[config.mk]
export PLATFORM = asap7
export DESIGN_NAME = uart_tx_buffered
export DESIGN_NICKNAME = d
export VERILOG_FILES = /design/src/rtl/uart_tx_buffered_pkg.sv /design/src/rtl/uart_tx_buffered_baud_controller.sv /design/src/rtl/uart_tx_buffered.sv
export SDC_FILE = /design/constraint.sdc
export NUM_CORES = 1
export LEC_CHECK = 0
export ABC_AREA = 1
export BUFFER_PORTS_ARGS = -buffer_cell BUFx3_ASAP7_75t_R
export CORE_MARGIN = 3
export CORE_UTILIZATION = 55
export CORNER = BC
export CTS_CLUSTER_SIZE = 10
export DETAILED_ROUTE_END_ITERATION = 8
export HOLD_SLACK_MARGIN = 3.0
export PLACE_DENSITY = 0.76
export RECOVER_POWER = 100
export SYNTH_ARGS = -nofsm -noshare
export SYNTH_HDL_FRONTEND = slang
export SYNTH_HIERARCHICAL = 1
export SYNTH_MINIMUM_KEEP_SIZE = 0
export SYNTH_SLANG_ARGS = --single-unit
[constraint.sdc]
# times in ps, capacitances in fF
create_clock -name clk -period 1020 [get_ports clk]
set_clock_uncertainty 20 [all_clocks]
set_input_delay 51 -clock clk [delete_from_list [all_inputs] [get_ports clk]]
set_output_delay 51 -clock clk [all_outputs]
set_load 5 [all_outputs]
[src/rtl/uart_tx_buffered_pkg.sv]
// Shared UART definitions: frame geometry, framer state encodings and the
// baud divisor table used by both ends of the link.
package uart_tx_buffered_pkg;

  localparam int unsigned DATA_W     = 8;
  localparam int unsigned OVERSAMPLE = 16;
  localparam int unsigned SAMPLE_W   = 4;
  localparam int unsigned BIT_CNT_W  = 3;
  localparam int unsigned BAUD_SEL_W = 3;
  localparam int unsigned BAUD_SEL_N = 8;

  localparam logic [2:0] ST_IDLE   = 3'd0;
  localparam logic [2:0] ST_START  = 3'd1;
  localparam logic [2:0] ST_DATA   = 3'd2;
  localparam logic [2:0] ST_PARITY = 3'd3;
  localparam logic [2:0] ST_STOP   = 3'd4;

  function automatic int unsigned baud_rate(input logic [BAUD_SEL_W-1:0] sel);
    case (sel)
      3'd0:    return 300;
      3'd1:    return 1200;
      3'd2:    return 4800;
      3'd3:    return 9600;
      3'd4:    return 19200;
      3'd5:    return 38400;
      3'd6:    return 57600;
      default: return 115200;
    endcase
  endfunction

  // Rounded clk count between 16x sample ticks; only ever evaluated on constants.
  function automatic int unsigned baud_div(input int unsigned clk_freq,
                                           input logic [BAUD_SEL_W-1:0] sel);
    int unsigned den;
    den = OVERSAMPLE * baud_rate(sel);
    return (clk_freq + den / 2) / den;
  endfunction

endpackage

[src/rtl/uart_tx_buffered_baud_controller.sv]
// 16x sample tick generator; clear restarts the divider and latches a new
// baud_select so a frame keeps its timing regardless of later changes.
module baud_controller
  import uart_tx_buffered_pkg::*;
#(
  parameter int unsigned CLK_FREQ = 50_000_000
) (
  input  logic                  clk,
  input  logic                  reset,
  input  logic                  clear,
  input  logic [BAUD_SEL_W-1:0] baud_select,
  output logic                  tick
);

  localparam int unsigned DIV_W = $clog2(baud_div(CLK_FREQ, 3'd0) + 1);

  logic [DIV_W-1:0] div_table [BAUD_SEL_N];
  logic [DIV_W-1:0] div_reg;
  logic [DIV_W-1:0] cnt_reg;

  genvar gi;
  for (gi = 0; gi < BAUD_SEL_N; gi++) begin : g_div
    assign div_table[gi] = DIV_W'(baud_div(CLK_FREQ, 3'(gi)));
  end

  assign tick = (cnt_reg == div_reg - DIV_W'(1));

  always_ff @(posedge clk or posedge reset) begin
    if (reset) begin
      div_reg <= div_table[0];
      cnt_reg <= '0;
    end else if (clear) begin
      div_reg <= div_table[baud_select];
      cnt_reg <= '0;
    end else if (tick) begin
      cnt_reg <= '0;
    end else begin
      cnt_reg <= cnt_reg + DIV_W'(1);
    end
  end

endmodule

[src/rtl/uart_tx_buffered.sv]
// Buffered UART transmitter: byte FIFO in front of a start/8N/even-parity/stop
// framer. A pop happens only from IDLE, so frames are separated by one idle clk.
module uart_tx_buffered
  import uart_tx_buffered_pkg::*;
#(
  parameter int unsigned FIFO_DEPTH = 8,
  parameter int unsigned CLK_FREQ   = 50_000_000
) (
  input  logic                  clk,
  input  logic                  reset,
  input  logic [DATA_W-1:0]     Tx_DATA,
  input  logic                  Tx_WR,
  input  logic                  Tx_EN,
  input  logic [BAUD_SEL_W-1:0] baud_select,
  output logic                  TxD,
  output logic                  Tx_BUSY,
  output logic                  Tx_FULL,
  output logic                  Tx_OVERRUN,
  output logic [3:0]            Tx_COUNT
);

  localparam int unsigned PTR_W = $clog2(FIFO_DEPTH);

  logic [DATA_W-1:0]    mem [FIFO_DEPTH];
  logic [PTR_W-1:0]     wr_ptr_reg, rd_ptr_reg;
  logic [3:0]           count_reg;
  logic                 overrun_reg;
  logic                 fifo_full, fifo_empty, push, pop, drop;

  logic [2:0]           state_reg;
  logic [DATA_W-1:0]    shift_reg;
  logic                 parity_reg;
  logic [BIT_CNT_W-1:0] bit_cnt_reg;
  logic [SAMPLE_W-1:0]  sample_cnt_reg;
  logic                 txd_reg;
  logic                 tick, bit_done;

  assign fifo_full  = (count_reg == 4'(FIFO_DEPTH));
  assign fifo_empty = (count_reg == 4'd0);
  assign pop        = (state_reg == ST_IDLE) && Tx_EN && !fifo_empty;
  // A pop in the same cycle frees a slot, so a write to a full FIFO still lands.
  assign push       = Tx_WR && Tx_EN && (!fifo_full || pop);
  assign drop       = Tx_WR && Tx_EN && fifo_full && !pop;

  always_ff @(posedge clk) begin
    if (push) mem[wr_ptr_reg] <= Tx_DATA;
  end

  always_ff @(posedge clk or posedge reset) begin
    if (reset) begin
      wr_ptr_reg  <= '0;
      rd_ptr_reg  <= '0;
      count_reg   <= '0;
      overrun_reg <= 1'b0;
    end else begin
      if (push) wr_ptr_reg <= wr_ptr_reg + PTR_W'(1);
      if (pop)  rd_ptr_reg <= rd_ptr_reg + PTR_W'(1);
      if (push && !pop)      count_reg <= count_reg + 4'd1;
      else if (pop && !push) count_reg <= count_reg - 4'd1;
      overrun_reg <= drop;
    end
  end

  baud_controller #(.CLK_FREQ(CLK_FREQ)) u_baud (
    .clk         (clk),
    .reset       (reset),
    .clear       (pop),
    .baud_select (baud_select),
    .tick        (tick)
  );

  assign bit_done = tick && (sample_cnt_reg == SAMPLE_W'(OVERSAMPLE - 1));

  always_ff @(posedge clk or posedge reset) begin
    if (reset) begin
      state_reg      <= ST_IDLE;
      shift_reg      <= '0;
      parity_reg     <= 1'b0;
      bit_cnt_reg    <= '0;
      sample_cnt_reg <= '0;
      txd_reg        <= 1'b1;
    end else if (pop) begin
      shift_reg      <= mem[rd_ptr_reg];
      parity_reg     <= ^mem[rd_ptr_reg];
      bit_cnt_reg    <= '0;
      sample_cnt_reg <= '0;
      txd_reg        <= 1'b0;
      state_reg      <= ST_START;
    end else if (state_reg != ST_IDLE && tick) begin
      sample_cnt_reg <= sample_cnt_reg + SAMPLE_W'(1);
      if (bit_done) begin
        case (state_reg)
          ST_START: begin
            txd_reg   <= shift_reg[0];
            state_reg <= ST_DATA;
          end
          ST_DATA: begin
            if (bit_cnt_reg == BIT_CNT_W'(DATA_W - 1)) begin
              txd_reg   <= parity_reg;
              state_reg <= ST_PARITY;
            end else begin
              bit_cnt_reg <= bit_cnt_reg + BIT_CNT_W'(1);
              shift_reg   <= shift_reg >> 1;
              txd_reg     <= shift_reg[1];
            end
          end
          ST_PARITY: begin
            txd_reg   <= 1'b1;
            state_reg <= ST_STOP;
          end
          default: begin
            txd_reg   <= 1'b1;
            state_reg <= ST_IDLE;
          end
        endcase
      end
    end
  end

  assign TxD        = txd_reg;
  assign Tx_BUSY    = (state_reg != ST_IDLE) || !fifo_empty;
  assign Tx_FULL    = fifo_full;
  assign Tx_OVERRUN = overrun_reg;
  assign Tx_COUNT   = count_reg;

endmodule
[asap7_excerpts/config.mk]
# Some lines of asap7/config.mk
# The design's config.mk overrides what is set with ?=.
export DONT_USE_CELLS          = *x1p*_ASAP7* *xp*_ASAP7*
export DONT_USE_CELLS          += SDF* ICG*
export IO_PLACER_H             ?= M4
export IO_PLACER_V             ?= M5
export PLACE_DENSITY ?= 0.60
export MIN_ROUTING_LAYER       ?= M2
export MIN_CLK_ROUTING_LAYER   ?= M4
export MAX_ROUTING_LAYER       ?= M7
[asap7_excerpts/tech.lef]
# Some lines of asap7/lef/asap7_tech_1x_201209.lef
LAYER M1
  TYPE ROUTING ;
  DIRECTION VERTICAL ;
  PITCH 0.036 ;
  WIDTH 0.018 ;
END M1
LAYER M2
  TYPE ROUTING ;
  DIRECTION HORIZONTAL ;
  WIDTH 0.018 ;
  PITCH 0.045 0.036 ;
END M2
LAYER M3
  TYPE ROUTING ;
  DIRECTION VERTICAL ;
  PITCH 0.036 ;
  WIDTH 0.018 ;
END M3
LAYER M4
  TYPE ROUTING ;
  DIRECTION HORIZONTAL ;
  PITCH 0.048 ;
  WIDTH 0.024 ;
END M4
LAYER M5
  TYPE ROUTING ;
  DIRECTION VERTICAL ;
  PITCH 0.048 ;
  WIDTH 0.024 ;
END M5
LAYER M6
  TYPE ROUTING ;
  DIRECTION HORIZONTAL ;
  PITCH 0.064 ;
  WIDTH 0.032 ;
END M6
LAYER M7
  TYPE ROUTING ;
  DIRECTION VERTICAL ;
  PITCH 0.064 ;
  WIDTH 0.032 ;
  TYPE ROUTING ;
  DIRECTION VERTICAL ;
END M7
# Some lines of asap7/lef/asap7sc7p5t_28_R_1x_220121a.lef
SITE asap7sc7p5t
  CLASS CORE ;
  SIZE 0.054 BY 0.270 ;
END asap7sc7p5t
[asap7_excerpts/setRC.tcl]
# Some lines of asap7/setRC.tcl
# Resistance in kohm and capacitance in fF, per um of wire. Final timing uses extracted values instead.
set_layer_rc -layer M2 -resistance 4.62311E-02 -capacitance 1.84542E-01
set_layer_rc -layer M3 -resistance 3.63251E-02 -capacitance 1.53955E-01
set_layer_rc -layer M4 -resistance 2.03083E-02 -capacitance 1.89434E-01
set_layer_rc -layer M5 -resistance 1.93005E-02 -capacitance 1.71593E-01
set_layer_rc -layer M6 -resistance 1.18619E-02 -capacitance 1.76146E-01
set_layer_rc -layer M7 -resistance 1.25311E-02 -capacitance 1.47030E-01
set_wire_rc -signal -resistance 3.23151E-02 -capacitance 1.73323E-01
set_wire_rc -clock -resistance 5.13971E-02 -capacitance 1.44549E-01
[asap7_excerpts/cells.lib]
/* An excerpt, not the whole library; the values are those that the flow read. Cells: for some kinds
   of gate, the type with the most total area after synthesis of run 1. It also covers part of the
   worst setup path after synthesis of run 1. Some of that path's arcs have their delay table, in
   full. Of an arc's conditions, only those that set its delay on the path are kept. Units and
   nominal conditions, the same in each file, are given once. Other cells, attributes and tables are
   omitted. */
/* asap7/lib/NLDM/asap7sc7p5t_AO_RVT_FF_nldm_211120.lib.gz */
library (asap7sc7p5t_AO_RVT_FF_nldm_211120) {
  delay_model : table_lookup;
  capacitive_load_unit (1,ff);
  leakage_power_unit : "1pW";
  time_unit : "1ps";
  voltage_unit : "1V";
  nom_temperature : 0;
  nom_voltage : 0.77;
  operating_conditions (PVT_0P77V_0C) {
    process : 1;
    temperature : 0;
    voltage : 0.77;
  }
  cell (AO21x1_ASAP7_75t_R) {
    area : 0.08748;
    leakage_power () {
      value : 82.0151;
    }
    pin (Y) {
      direction : output;
      function : "(A1 * A2) + (B)";
    }
    pin (A1) {
      direction : input;
      capacitance : 0.620008;
    }
    pin (A2) {
      direction : input;
      capacitance : 0.634173;
    }
    pin (B) {
      direction : input;
      capacitance : 0.634463;
    }
  }
}
/* asap7/lib/NLDM/asap7sc7p5t_OA_RVT_FF_nldm_211120.lib.gz */
library (asap7sc7p5t_OA_RVT_FF_nldm_211120) {
  lu_table_template (delay_template_7x7_x1) {
    variable_1 : input_net_transition;
    variable_2 : total_output_net_capacitance;
  }
  cell (OAI21x1_ASAP7_75t_R) {
    area : 0.11664;
    leakage_power () {
      value : 91.5746;
    }
    pin (Y) {
      direction : output;
      function : "(!A1 * !A2) + (!B)";
      timing () {
        related_pin : "B";
        timing_sense : negative_unate;
        timing_type : combinational;
        when : "(!A1 * A2)";
        cell_fall (delay_template_7x7_x1) {
          index_1 ("5, 10, 20, 40, 80, 160, 320");
          index_2 ("0.72, 1.44, 2.88, 5.76, 11.52, 23.04, 46.08");
          values ( \
            "6.41503, 7.94793, 10.8912, 16.7177, 28.2227, 51.147, 97.0031", \
            "7.78411, 9.36725, 12.2977, 18.1639, 29.6751, 52.5956, 98.4508", \
            "9.66994, 11.7389, 15.2334, 21.1872, 32.652, 55.5896, 101.466", \
            "12.1052, 14.8063, 19.3571, 26.8192, 38.8282, 61.7045, 107.501", \
            "15.1958, 18.5703, 24.6103, 34.2527, 49.8587, 74.4561, 119.809", \
            "19.0765, 23.6156, 31.3625, 44.044, 64.2325, 95.8091, 145.462", \
            "23.9002, 29.6323, 39.6863, 56.1053, 82.5741, 124.173, 187.561" \
          );
        }
      }
    }
    pin (A1) {
      direction : input;
      capacitance : 1.23921;
    }
    pin (A2) {
      direction : input;
      capacitance : 1.07892;
    }
    pin (B) {
      direction : input;
      capacitance : 1.37889;
    }
  }
}
/* asap7/lib/NLDM/asap7sc7p5t_SIMPLE_RVT_FF_nldm_211120.lib.gz */
library (asap7sc7p5t_SIMPLE_RVT_FF_nldm_250407) {
  lu_table_template (delay_template_7x7) {
    variable_1 : input_net_transition;
    variable_2 : total_output_net_capacitance;
  }
  cell (NOR2x1_ASAP7_75t_R) {
    area : 0.08748;
    cell_leakage_power : 45.8729;
    leakage_power () {
      value : 45.8729;
    }
    pin (Y) {
      direction : output;
      function : "(!A * !B)";
      timing () {
        related_pin : "B";
        timing_sense : negative_unate;
        timing_type : combinational;
        cell_rise (delay_template_7x7) {
          index_1 ("5, 10, 20, 40, 80, 160, 320");
          index_2 ("0.72, 1.44, 2.88, 5.76, 11.52, 23.04, 46.08");
          values ( \
            "5.97304, 7.93538, 11.7201, 19.1487, 33.8854, 63.3077, 122.093", \
            "7.35075, 9.4301, 13.2457, 20.7021, 35.4657, 64.9064, 123.721", \
            "9.11875, 11.9025, 16.3684, 23.8618, 38.6546, 68.128, 126.977", \
            "11.4874, 15.1058, 20.9371, 30.0901, 45.1159, 74.5354, 133.43", \
            "14.5919, 19.3293, 27.0275, 39.0425, 57.5385, 87.6138, 146.398", \
            "18.7822, 24.9336, 34.8863, 50.7146, 75.1764, 112.421, 172.605", \
            "24.3169, 32.3296, 45.2711, 65.9873, 98.0907, 147.468, 222.148" \
          );
        }
      }
    }
    pin (A) {
      direction : input;
      capacitance : 1.08944;
    }
    pin (B) {
      direction : input;
      capacitance : 1.10419;
    }
  }
}
/* asap7/lib/NLDM/asap7sc7p5t_SEQ_RVT_FF_nldm_220123.lib */
library (asap7sc7p5t_SEQ_RVT_FF_nldm_220123) {
  cell (DFFASRHQNx1_ASAP7_75t_R) {
    area : 0.37908;
    leakage_power () {
      value : 190.671;
    }
    pin (QN) {
      direction : output;
      function : "IQN";
    }
    pin (CLK) {
      direction : input;
      capacitance : 0.503152;
    }
    pin (D) {
      direction : input;
      capacitance : 0.623429;
    }
    pin (RESETN) {
      direction : input;
      capacitance : 0.802909;
    }
    pin (SETN) {
      direction : input;
      capacitance : 1.16446;
    }
    ff (IQN,IQNN) {
      clear : "!SETN";
      clocked_on : "CLK";
      next_state : "!D";
      preset : "!RESETN";
    }
  }
}
==> Word level (Yosys, flattened, before mapping) <==
Memory sizes are Yosys's and may differ from the RTL's. A register that Yosys moved wholly into a read port is not among the register bits.
Index checks and enable logic that the tools add are counted.
{ "word_totals": {"reg_bits": 45, "ram_bits": 64, "rom_bits": 112, "in_bits": 15, "out_inout_bits": 8, "word_cells": 86, "mem_count": 2} }
{ "op_classes": {"n_addsub": 8, "eq_ne": 9, "n_mux": 28, "bitwise_logic": 1, "reduce_logical": 27} }
{ "mem_list": {"columns": ["name", "words", "word_bits", "read_ports", "rd_clocked_by_memory_dff", "wr", "line", "source"], "rows": [
  ["(no name shown)", 8, 14, 1, 1, 0, "uart_tx_buffered_baud_controller.sv:33", "div_reg <= div_table[baud_select];"],
  ["mem", 8, 8, 1, 0, 1, "uart_tx_buffered.sv:24", "logic [DATA_W-1:0] mem [FIFO_DEPTH];"]
]} }
{ "op_table": {"columns": ["operator", "count"], "rows": [
  ["$mux 8", 5],
  ["$mux 14", 2],
  ["$mux 3", 9],
  ["$mux 4", 4],
  ["$add 14x1->14 const B", 1],
  ["$eq 14x14->1", 1],
  ["$sub 14x1->14 const B", 1],
  ["$logic_and 1x1->1", 10],
  ["$add 3x1->3 const B", 3],
  ["$pmux 3 s3", 1],
  ["$add 4x1->4 const B", 2],
  ["$eq 4x4->1 const B", 2],
  ["$reduce_bool 2->1", 4],
  ["$reduce_xor 8->1", 1],
  ["$eq 3x2->1 const B", 2],
  ["$mux 1", 6],
  ["$logic_not 1->1", 4],
  ["$logic_not 4->1", 1],
  ["$not 3->4", 1],
  ["$reduce_and 4->1", 1],
  ["$sub 4x1->4 const B", 1],
  ["$eq 3x1->1 const B", 1],
  ["$eq 3x3->1 const B", 1],
  ["$logic_not 3->1", 1],
  ["7 further kinds", 8]
]} }

==> Depth between registers and ports, before layout <==
Gate-level depths: netlist of run 1.
{ "logic_depth": {"word_depth": 9, "mapped_depth": 18, "depth_no_buf": 18} }

==> Hierarchy <==
Netlist of run 1, hierarchy kept.
{ "modules_own_cells": {"columns": ["mod", "n_inst", "cells_each", "area_each_um2", "seq_area_each_um2"], "rows": [
  ["uart_tx_buffered", 1, 539, 72.069, 30.414],
  ["baud_controller", 1, 206, 28.139, 9.856]
]} }

==> Worst setup path after synthesis of run 1 <==
OpenSTA, ideal clock, no wires.
{ "synth_path": {"path_type": "reg2reg", "startpoint": "reg u_baud.div_reg[0]", "endpoint": "reg bit_cnt_reg[2]", "setup_ps": 14.7, "arrival_time_ps": 326.6, "required_time_ps": 985.3, "path_slack_ps": 658.7, "path_stages_with_launch": 19, "path_buffers": 0, "period_less_slack_ps": 361.3, "path_cell_list": "DFFASRHQNx1 -> NAND2x2 -> NOR2x2 -> NAND2x2 -> NOR2x1 -> NAND2x2 -> NAND3x1 -> NAND2x1 -> NAND3x1 -> NOR2x1 -> OAI21x1 -> OR3x1 -> NOR2x1 -> NAND2x1 -> INVx1 -> NAND2x1 -> NOR2x1 -> AO21x1 -> AND2x2"} }
{ "synth_between": {"elab_chain_cells": 5, "elab_cells_between_ends": 7, "classes_between": "1 x add/sub; 1 x eq/ne; 5 x reduce/logical"} }
{ "synth_lines": {"columns": ["element", "line", "source"], "rows": [
  ["start, declared", "uart_tx_buffered_baud_controller.sv:18", "logic [DIV_W-1:0] div_reg;"],
  ["$sub 14x1->14 (*)", "uart_tx_buffered_baud_controller.sv:26", "assign tick = (cnt_reg == div_reg - DIV_W'(1));"],
  ["$eq 14x14->1 (*)", "uart_tx_buffered_baud_controller.sv:26", null],
  ["via tick", "uart_tx_buffered.sv:36", "logic tick, bit_done;"],
  ["$logic_and 1x1->1 (on tied branches)", "uart_tx_buffered.sv:89, uart_tx_buffered.sv:72", null],
  ["$reduce_bool 2->1 (no source line)", null, null],
  ["$reduce_and 4->1 (no source line) (*)", null, null],
  ["end signal, assigned", "uart_tx_buffered.sv:102", "bit_cnt_reg <= bit_cnt_reg + BIT_CNT_W'(1);"],
  ["end, declared", "uart_tx_buffered.sv:33", "logic [BIT_CNT_W-1:0] bit_cnt_reg;"]
]} }
Mark *: on every way through the listed nets, which the timed path passes. The rest lies on a longest branch.
A chain may end at the register's enable or synchronous reset.

==> Worst setup path after layout of run 1 <==
{ "layout_path": {"startpoint": "reg u_baud.div_reg[0]", "endpoint": "reg shift_reg[1]"} }
{ "layout_between": {"elab_chain_cells": 5, "elab_cells_between_ends": 7, "classes_between": "1 x add/sub; 1 x eq/ne; 5 x reduce/logical"} }
{ "layout_lines": {"columns": ["element", "line", "source"], "rows": [
  ["$sub 14x1->14 (*)", "uart_tx_buffered_baud_controller.sv:26", null],
  ["$eq 14x14->1 (*)", "uart_tx_buffered_baud_controller.sv:26", null],
  ["via tick", "uart_tx_buffered.sv:36", null],
  ["$logic_and 1x1->1 (on tied branches)", "uart_tx_buffered.sv:89, uart_tx_buffered.sv:72", null],
  ["$reduce_bool 2->1 (no source line)", null, null],
  ["$reduce_and 4->1 (no source line) (*)", null, null],
  ["end signal, assigned", "uart_tx_buffered.sv:83", "shift_reg <= mem[rd_ptr_reg];"],
  ["end signal, assigned", "uart_tx_buffered.sv:103", "shift_reg <= shift_reg >> 1;"],
  ["end, declared", "uart_tx_buffered.sv:31", "logic [DATA_W-1:0] shift_reg;"]
]} }
Marked as above.

==> The excerpt's cells in the synthesized netlist of run 1 <==
{ "synth_cells_by_type": {"columns": ["cell", "count", "total_area_um2"], "rows": [
  ["DFFASRHQNx1", 57, 21.608],
  ["NOR2x1", 145, 12.685],
  ["AO21x1", 62, 5.424],
  ["OAI21x1", 46, 5.365],
  ["other types (38)", 435, 55.127],
  ["all cells", 745, 100.208]
]} }

==> Slew, load and delay along the worst setup path after synthesis of run 1 <==
OpenSTA, ideal clock, no wires.
{ "synth_path_start": {"path_type": "reg2reg", "launch_clk_at_ps": 0.0} }
{ "synth_path_arcs": {"columns": ["cell", "arc", "edge_in_out", "input_slew_ps", "fanout", "load_cap_fF", "arc_delay_ps", "t_out_ps"], "rows": [
  ["DFFASRHQNx1", "CLK->QN", "rise->fall", 0.0, 5, 5.30, 53.3, 53.3],
  ["NAND2x2", "A->Y", "fall->rise", 38.3, 6, 8.01, 27.7, 81.0],
  ["NOR2x2", "A->Y", "rise->fall", 34.7, 4, 5.78, 20.6, 101.6],
  ["NAND2x2", "A->Y", "fall->rise", 24.3, 4, 4.02, 17.4, 119.0],
  ["NOR2x1", "B->Y", "rise->fall", 20.6, 1, 2.22, 13.8, 132.8],
  ["NAND2x2", "B->Y", "fall->rise", 16.0, 3, 3.73, 13.1, 145.9],
  ["NAND3x1", "A->Y", "rise->fall", 20.2, 1, 1.05, 8.8, 154.7],
  ["NAND2x1", "A->Y", "fall->rise", 12.9, 1, 1.42, 12.3, 167.0],
  ["NAND3x1", "A->Y", "rise->fall", 14.7, 2, 2.18, 10.8, 177.8],
  ["NOR2x1", "B->Y", "fall->rise", 16.1, 1, 1.38, 10.7, 188.6],
  ["OAI21x1", "B->Y", "rise->fall", 13.9, 4, 3.06, 13.8, 202.4],
  ["OR3x1", "A->Y", "fall->fall", 20.0, 3, 2.84, 28.8, 231.1],
  ["NOR2x1", "B->Y", "fall->rise", 19.0, 4, 3.06, 16.5, 247.7],
  ["NAND2x1", "B->Y", "rise->fall", 23.1, 3, 1.85, 11.5, 259.1],
  ["INVx1", "A->Y", "fall->rise", 15.0, 2, 1.55, 10.5, 269.6],
  ["NAND2x1", "B->Y", "rise->fall", 13.2, 5, 3.93, 14.1, 283.7],
  ["NOR2x1", "B->Y", "fall->rise", 21.5, 3, 2.36, 15.1, 298.8],
  ["AO21x1", "A1->Y", "rise->rise", 20.1, 1, 0.57, 14.1, 312.9],
  ["AND2x2", "A->Y", "rise->rise", 7.3, 1, 0.62, 13.7, 326.6]
]} }
{ "synth_path_end": {"arrival_time_ps": 326.6, "required_time_ps": 985.3, "path_slack_ps": 658.7} }

==> metrics.txt, run 1 <==
final antenna-violating net count 0; n_diodes 0; Die Ht just under 20 um; Least-Margin Pin Slew 225 ps; final setup violation count 0; Die X 19.5 um; post-synthesis async set-or-reset flop share a little under half; post-synth top area cell DFFASRHQNx1; Detailed Route Iter0 Violations 131; placed wire-length estimate 1.20 mm; via count 6315; arrival time at the worst endpoint 463 ps; fin nets 854; post-synth design cell area between 100 and 150 um^2; pre-CTS WS roughly 620 ps; Sum Neg Setup Slack 0 ps; CP endpoint kind flip-flop; Max-cap violations 0; Netlist cell types 42; Max transition margin between 20 and 30%; Hold Vio Cnt, Final 0; die area roughly 380 um^2; final WL 1.67 mm; Clock Path Buffers 2; worst hold path type in2reg; P_leak 61.0 nW; post-CTS setup buffer count 0; first-pass GRT wire length 2.83 mm; startpoint types flip-flop; unrepaired setup endpoints after global routing false; clk sinks 121; gr ovfl total 0; First-pass DRT Iterations 4; largest net degree at the start of global routing 42; vias in the first global route 6019; Syn-to-layout area delta 10.7%; later-pin clock latency in the skew report 63 ps; global-route total usage across every layer 5.49%; RePlAce Congestion between 0.5 and 0.6; DR DRC count 0; Yosys reg bits around 120; pwr dens approximately 10000 nW/um^2; ys flop type DFFHQNx1; FMAX between 2000 and 2500 MHz; CTS tree built; Mapped Avg Cell Area 0.135 um^2; Ys Warns 33; routed len/inst 1.76 um; crit path time final 437 ps; Via density 6.66; Setup Crit Path Kind reg2reg; synth top area cells DFFASRHQNx1, DFFHQNx1, NOR2x1; commonest non-fill, non-tap cells in the layout NOR2x1, INVx1, DFFHQNx1; CTS buffer count 17; Slew Viols, Final 0; Yosys top cell area share 21.6%; crit path max fanout 6; commonest non-fill, non-tap cell in the layout NOR2x1; Port-buffer cells 22; Row Count 49; Initial Utilization 56.3%; Worst Slack Setup Final between 500 and 600 ps; sequential-to-total area share from yosys stat between 40% and 50%; H-tree levels 4; peak supply drop 2.65 mV; Worst EP required ~1000 ps; CTS clk-pin slew, worst paths 11 ps; max reg flops 64; root buffer cell BUFx4; # IOs 23; share of layout cells above drive strength 1 between 20% and 30%; Util after Layout between 60% and 70%; PostCTS Resize Cnt 0; status finished clean; Syn Inst Count 745; fin crit share 42.9%; Core ar. 178 um^2
area by class of cell:
class | instances | area, um^2
multi-input cells | 504 | 52.0
fillers | 935 | 67.0
clock buffers | 24 | 4.86
flip-flops and latches | 121 | 40.3
repair buffers | 51 | 3.92
clock inverters | 7 | 0.642
well taps | 98 | 2.86
tie cells | 57 | 2.49
inverters | 86 | 3.88
power breakdown:
group          internal [mW]  leakage (nW)  total [mW]  switching (mW)
clock network          0.137          5.10       0.217          0.0805
logic                  0.280          39.9       0.548           0.268
registers              0.305          16.0       0.390          0.0857
total                  0.721          61.0        1.16           0.434
final timing paths:
kind,startpoint,endpoint,slack (ps),depth (start not counted)
min in group asynchronous,reset,u_baud/cnt_reg[10],13,2
hold / removal,baud_select[1],u_baud/div_reg[13],9,4
setup reg to reg,u_baud/div_reg[0],shift_reg[1],583,16
max in group asynchronous,reset,TxD,890,2
setup / recovery,u_baud/div_reg[0],shift_reg[1],583,16
hold reg to reg,shift_reg[4],shift_reg[4],19,1
worst max-delay path: stages, from the launching register on:
cell and delay (ps):
DFFASRHQNx1 55, NAND2x1 38, NOR2x1 36, NAND3x1 32
NAND2x1 15, INVx1 11, OAI21x1 9, NAND2x1 11
NAND3x1 12, NOR2x1 13, OAI21x1 15, OR3x1 30
NOR2x1 18, AND3x1 37, NOR2x2 16, INVx1 29
AO22x1 20
what timing repair did:
item                                    4_1_cts  5_1_grt
endpoints found under the hold margin        72        1
hold buffers                                 27        1
endpoints found under the setup margin        0        0
routing by layer:
layer / up-vias / routed length [um] / GRT usage, %
M2: 3542 / 653 / 11.8
M6: 0 / 0 / 0
M4: 33 / 111 / 1.75
M3: 235 / 868 / 11.4
M1: 2505 / - / -
M7: - / 0 / 0
M5: 0 / 39 / 1.53
metrics by stage:
| step | hold WS, ps | power (mW) | area, um^2 | instances |
|---|---|---|---|---|
| floorplan | 16.8 | 0.900 | 103 | 800 |
| global placement | 18.9 | 0.934 | 104 | 889 |
| detailed placement | 19.0 | 0.942 | 104 | 889 |
| CTS | 3.39 | 1.16 | 111 | 947 |
| global route | 6.71 | 1.19 | 111 | 948 |
| finish | 8.70 | 1.16 | 111 | 948 |
synthesized netlist by cell type, types with 3 or more instances:
| cell | instances |
|---|---|
| DFFHQNx1 | 64 |
| INVx2 | 4 |
| BUFx6f | 13 |
| NAND2x1 | 56 |
| AO21x2 | 21 |
| AND3x1 | 17 |
| XNOR2x2 | 3 |
| AO22x1 | 3 |
| NOR2x1 | 145 |
| NAND2x2 | 5 |
| INVx1 | 80 |
| NAND3x1 | 6 |
| OR2x2 | 4 |
| AND2x2 | 14 |
| AND4x1 | 3 |
| AND4x2 | 3 |
| AOI21x1 | 27 |
| AO221x1 | 4 |
| OAI21x1 | 46 |
| OA21x2 | 19 |
| AO21x1 | 62 |
| NOR2x2 | 16 |
| BUFx3 | 10 |
| DFFASRHQNx1 | 57 |
| XOR2x2 | 32 |
| BUFx2 | 7 |
cells by family (layout without fill, tap and decap cells):
family	count (synthesis)	after routing	share of synthesized area [%]
xor gates and xnor gates	36	36	5.78
and+or+nand+nor	277	277	26.2
AOI/OAI and AO/OA	190	190	20.0
buffers and inverters	118	168	7.55
other	2	57	0.0873
DFF	121	121	40.2
adders and majority gates	1	1	0.204
(Power assumes the default switching activity.)
==> run 2, diff against run 1 <==
--- a/config.mk
+++ b/config.mk
@@ -5,7 +5,7 @@
 export SDC_FILE = /design/constraint.sdc
 export NUM_CORES = 1
 export LEC_CHECK = 0
-export ABC_AREA = 1
+export ABC_AREA = 0
 export BUFFER_PORTS_ARGS = -buffer_cell BUFx3_ASAP7_75t_R
 export CORE_MARGIN = 3
 export CORE_UTILIZATION = 55
@@ -13,7 +13,7 @@
 export CTS_CLUSTER_SIZE = 10
 export DETAILED_ROUTE_END_ITERATION = 8
 export HOLD_SLACK_MARGIN = 3.0
-export PLACE_DENSITY = 0.76
+export PLACE_DENSITY = 0.79
 export RECOVER_POWER = 100
 export SYNTH_ARGS = -nofsm -noshare
 export SYNTH_HDL_FRONTEND = slang
==> constraint.sdc (replaced) <==
# times in ps, capacitances in fF
create_clock -name clk -period 380 [get_ports clk]
set_clock_uncertainty 20 [all_clocks]
set_input_delay 19 -clock clk [delete_from_list [all_inputs] [get_ports clk]]
set_output_delay 19 -clock clk [all_outputs]
set_load 5 [all_outputs]
==> metrics.txt, run 2 <==
Max transition margin between 30% and 40%; Max-cap violations 0; Hold Vio Cnt, Final 0; routed len/inst approximately 1.8 um; Sum Neg Setup Slack 0 ps; clk sinks roughly 120; Yosys top cell area share 23.3%; worst hold path type in2async; DR WL M4 126 um; post-synthesis async set-or-reset flop share 47.1%; CTS clk-pin slew, worst paths 11 ps; commonest non-fill, non-tap cell in the layout BUFx2; unrepaired setup endpoints after global routing true; n_diodes 0; # IOs 23; Worst Slack Setup Final 1.85 ps; largest net degree at the start of global routing 33; pre-CTS WS 8.95 ps; status finished clean; startpoint types flip-flop; Initial Utilization about 57%; CTS buffer count 17; DR WL M3 904 um; top-count cell post-synth AO21x1; Detailed Route Iter0 Violations approximately 130; final WL approximately 1.7 mm; vias in the first global route 5986; first-pass GRT wire length 2.81 mm; via count around 6200; Clock Path Buffers 2; clock share of power 30.1%; share of layout cells above drive strength 1 38.2%; final antenna-violating net count 0; later-pin clock latency in the skew report 63 ps; Mapped Avg Cell Area between 0.1 and 0.15 um^2; First-pass DRT Iterations 4; gr ovfl total 0; Netlist cell types 39; peak supply drop approximately 6 mV; Synth top cells by count AO21x1, DFFHQNx1, DFFASRHQNx1, NAND2x1, AND2x2; Syn Inst Count 659; ys flop type DFFHQNx1; max reg flops 64; P_leak 69.6 nW; Ys Warns 33; Via density 6.77; placed cell count 811; Die Ht approximately 19 um; synth top area cells DFFASRHQNx1, DFFHQNx1, AO21x1; DR DRC count 0; fin crit share 99.5%; Slew Viols, Final 0; pwr dens approximately 18000 nW/um^2; post-synth top area cell DFFASRHQNx1; Register Area between 40 and 50 um^2; Die X 19.0 um; H-tree levels 4; root buffer cell BUFx4; fin nets 827; RePlAce Congestion slightly above 0.5; final setup violation count 0; Row Count 47; Internal 1.43 mW; post-synth design cell area 92.6 um^2; power share of the combinational group 29.0%; switching power total 0.558 mW; sequential share of power 40.9%; placed wire-length estimate between 1 and 1.5 mm; WL M2 about 630 um; Least-Margin Pin Slew around 200 ps; Worst EP required just over 400 ps; CTS tree built; crit path max fanout 8; arrival time at the worst endpoint 402 ps; multi-input logic area 46.9 um^2; commonest non-fill, non-tap cells in the layout BUFx2, AO21x1, DFFHQNx1; FMAX around 2600 MHz; crit path time final 378 ps; Core ar. 164 um^2; Fillers between 700 and 800; CP endpoint kind flip-flop; non-filler instance count after layout 918; Yosys reg bits 121; sw frac 28.0%; Port-buffer cells 22; global-route total usage across every layer 5.79%; Syn-to-layout area delta 18.2%; Setup Crit Path Kind reg2reg; die area around 360 um^2; sequential-to-total area share from yosys stat 43.5%
run 2: changes by cell type in the layout (fill, tap and decap cells not counted), sizes merged, moves of 38 or more:
| cell | previous run | this run |
|---|---|---|
| AND2 | 14 | 52 |
| NOR2 | 161 | 37 |
| INV | 93 | 50 |
| BUF | 75 | 143 |
| OR3 | 2 | 43 |
run 2: stage by stage:
step                instance area (um^2)  hold WS, ps  power, mW  utilization, %
floorplan                           95.0        -2.13       1.32               -
global placement                    98.2         10.8       1.36            60.0
detailed placement                  98.2         10.9       1.37            60.0
CTS                                  109         3.57       2.00            66.6
global route                         109         4.83       2.05            66.8
finish                               109         3.43       1.99            66.8
run 2: area by class of cell:
| class | instances | area share [%] |
|---|---|---|
| Clock inverter | 7 | 0.533 |
| Timing Repair Buffer | 118 | 8.55 |
| Tie cell | 57 | 2.28 |
| Sequential cell | 121 | 36.8 |
| Clock buffer | 25 | 4.69 |
| Inverter | 43 | 1.75 |
| Tap cell | 94 | 2.50 |
| Multi-Input combinational cell | 453 | 42.9 |
run 2: kinds of logic after synthesis:
| family | count (synthesis) | share of synthesized area, % |
|---|---|---|
| adders and majority gates | 1 | 0.221 |
| and+or+nand+nor | 246 | 25.2 |
| other | 2 | 0.0945 |
| buffers and inverters | 83 | 5.75 |
| AOI/OAI and AO/OA | 166 | 18.2 |
| xor gates and xnor gates | 40 | 6.96 |
| DFF | 121 | 43.5 |
run 2: power by group through the flow:
| stage | Combinational (mW) | Clock (mW) | Sequential [mW] |
|---|---|---|---|
| after global routing | 0.603 | 0.620 | 0.823 |
| after floorplan | 0.512 | 0 | 0.809 |
| after CTS | 0.581 | 0.603 | 0.816 |
| final | 0.579 | 0.599 | 0.815 |
| after detailed placement | 0.547 | 0 | 0.826 |
| after global placement | 0.540 | 0 | 0.823 |
run 2: critical path: stages, from the launching register on:
cell	delay, ps
DFFASRHQNx1	44
AND5x2	40
AND4x1	28
AND3x1	19
AO21x1	13
AND5x2	32
INVx3	6
OR3x1	22
OR3x2	25
OR2x2	19
OR3x2	28
BUFx6f	16
AND2x2	14
OR3x1	22
OAI21x1	6
run 2: timing repair:
action                                 4_1_cts  5_1_grt
endpoints found under the hold margin      144        0
hold buffers                                71        0
gates resized for setup                      0        2
setup buffers                                0        4
setup endpoints to repair                    0        8
run 2: path summary, 6_finish.rpt:
check / from / depth (start not counted) / slack (ps) / endpoint
setup reg to reg: u_baud/div_reg[3] / 14 / 2 / shift_reg[2]
max in group asynchronous: reset / 4 / 255 / TxD
hold / removal: reset / 4 / 3 / u_baud/cnt_reg[6]
setup / recovery: u_baud/div_reg[3] / 14 / 2 / shift_reg[2]
hold reg to reg: bit_cnt_reg[2] / 1 / 20 / bit_cnt_reg[2]
min in group clk: Tx_DATA[6] / 6 / 6 / mem[5][6]
run 2: metal layers:
metal,up-vias,GRT usage (%),part of all wire [%]
M5,0,1.66,2.4
M7,-,0,0
M2,3457,12.0,37
M4,33,1.82,7.4
M1,2457,-,-
M6,0,0,0
M3,269,12.4,53
==> run 3, diff against run 2 <==
--- a/config.mk
+++ b/config.mk
@@ -6,14 +6,14 @@
 export NUM_CORES = 1
 export LEC_CHECK = 0
 export ABC_AREA = 0
-export BUFFER_PORTS_ARGS = -buffer_cell BUFx3_ASAP7_75t_R
 export CORE_MARGIN = 3
 export CORE_UTILIZATION = 55
 export CORNER = BC
 export CTS_CLUSTER_SIZE = 10
 export DETAILED_ROUTE_END_ITERATION = 8
+export DONT_BUFFER_PORTS = 1
 export HOLD_SLACK_MARGIN = 3.0
-export PLACE_DENSITY = 0.79
+export PLACE_DENSITY = 0.78
 export RECOVER_POWER = 100
 export SYNTH_ARGS = -nofsm -noshare
 export SYNTH_HDL_FRONTEND = slang
==> metrics.txt, run 3 (synthesized netlist as in run 2, its figures left out) <==
Worst EP required 404 ps; Fillers 746; CP endpoint shift_reg[1]; peak supply drop about 6.3 mV; Sum Neg Setup Slack 0 ps; Levels on crit path 14; DR DRC count 0; pwr dens 18600 nW/um^2; H-tree levels 4; placed wire-length estimate 1.11 mm; Max-cap violations 0; n_diodes 0; global-route total usage across every layer 6.02%; CTS tree built; Least-Margin Pin Slew 200 ps; die area around 360 um^2; Worst setup startpoint u_baud/div_reg[0]; clk sinks 121; commonest non-fill, non-tap cells in the layout BUFx2, AO21x1, DFFHQNx1; Initial Utilization 56.5%; unrepaired setup endpoints after global routing false; RePlAce Congestion 0.521; later-pin clock latency in the skew report 64 ps; final WL 1.76 mm; Die Ht 19.0 um; Syn-to-layout area delta 18.8%; largest net degree at the start of global routing 36; commonest non-fill, non-tap cell in the layout BUFx2; CP endpoint kind flip-flop; CTS buffer count 17; Core ar. between 150 and 200 um^2; status finished clean; reg-to-reg endpoint shift_reg[1]; Port-buffer cells 0; fin nets 834; top sig layer M5; Row Count 47; routed len/inst 1.90 um; First-pass DRT Iterations 3; placed cell count between 700 and 800; delay-heaviest family, CP simple AND/OR/NAND/NOR gates; Reg2Reg Depth 14; crit path max fanout 7; Hold Crit Start Tx_DATA[1]; Die X 19.0 um; Setup Crit Path Kind reg2reg; final antenna-violating net count 0; worst hold path type in2reg; Hold Vio Cnt, Final 0; Register Area ~40 um^2; Slew Viols, Final 0; via count 6394; cells along the critical path AND5x2 > AND4x1 > AND3x1 > AO21x1 > AND5x2 > INVx3 > OR3x1 > OR3x2 > OR2x2 > OR3x2 > BUFx6f > AND2x2 > OR3x1 > OAI21x1; final setup violation count 0; P_leak roughly 69 nW; WP buf/inv 2; Detailed Route Iter0 Violations 159; max reg flops 64; first-pass GRT wire length 2.90 mm; WL M2 606 um; multi-input logic area roughly 47 um^2; RR Startpoint u_baud/div_reg[0]; CTS clk-pin slew, worst paths about 11 ps; r2r setup slk 9 ps; Worst path slowest cell DFFASRHQNx1; startpoint types flip-flop; CP peak stage delay 45 ps; # IOs 23; DR WL M4 around 170 um; final hold slack 6.55 ps; FMAX 2700 MHz; fin crit share just under 100%; Max transition margin 37.6%; root buffer cell BUFx4; share of layout cells above drive strength 1 38.6%; vias in the first global route 5982; Clock Path Buffers 2; gr ovfl total 0; DR WL M3 932 um; crit path time final between 300 and 400 ps; arrival time at the worst endpoint slightly below 400 ps; Via density 6.91; non-filler instance count after layout 925
[run 3: changes by cell type in the layout (fill, tap and decap cells not counted)]
cell / change
BUFx12: +1
BUFx2: +29
BUFx24: +1
BUFx3: -22
BUFx4f: -1
BUFx6f: -1
INVx3: +1
INVx6: -1
OR4x1: +1
OR4x2: -1
[run 3: what timing repair did]
| action | CTS | global route |
|---|---|---|
| hold buffers | 102 | 0 |
| gates resized for setup | 0 | 1 |
| pin swaps | 1 | 2 |
| hold endpoints to repair | 157 | 0 |
| setup buffers | 1 | 2 |
| cloned | 0 | 0 |
| setup endpoints to repair | 7 | 8 |
[run 3: how the worst min path moves through the flow]
stage                       to  cells past startpoint
CTS                  mem[0][4]                      6
floorplan           Tx_OVERRUN                      1
global route         mem[3][6]                      6
detailed placement  Tx_OVERRUN                      1
finish               mem[0][1]                      6
global placement    Tx_OVERRUN                      1
[run 3: routing by layer]
metal,global-route usage (%),vias to the layer above
M6,0,0
M7,0,-
M1,-,2470
M3,12.9,392
M4,1.70,41
M5,1.81,0
M2,12.6,3491
[run 3: through the flow]
stage / area [um^2] / setup WS, ps / power, mW / utilization [%]
CTS: 110 / 4.99 / 2.04 / 67.1
detailed placement: 96.2 / 3.29 / 1.35 / 58.7
global route: 110 / 1.29 / 2.10 / 67.2
finish: 110 / 9.01 / 2.04 / 67.2
floorplan: 95.0 / -39.3 / 1.32 / -
global placement: 96.2 / 7.55 / 1.34 / 58.7
[run 3: worst min-delay path, delay by kind of cell]
family                 cells  cell delay [ps]
AO/OA/AOI/OAI              1               17
buffers and inverters      5               64
[run 3: final cells by class]
type | instances | share of cell area [%]
clock buffers | 25 | 5.10
repair buffers | 125 | 8.62
tie cells | 57 | 2.27
multi-input cells | 453 | 42.7
inverters | 43 | 1.74
clock inverters | 7 | 0.491
flip-flops and latches | 121 | 36.6
well taps | 94 | 2.49
[run 3: where the power goes]
| group | switching, mW | internal, mW | total (mW) | leakage, nW |
|---|---|---|---|---|
| combinational | 0.228 | 0.359 | 0.587 | 47.4 |
| clock | 0.214 | 0.428 | 0.642 | 5.81 |
| sequential | 0.119 | 0.695 | 0.814 | 16.1 |
| total | 0.561 | 1.48 | 2.04 | 69.4 |
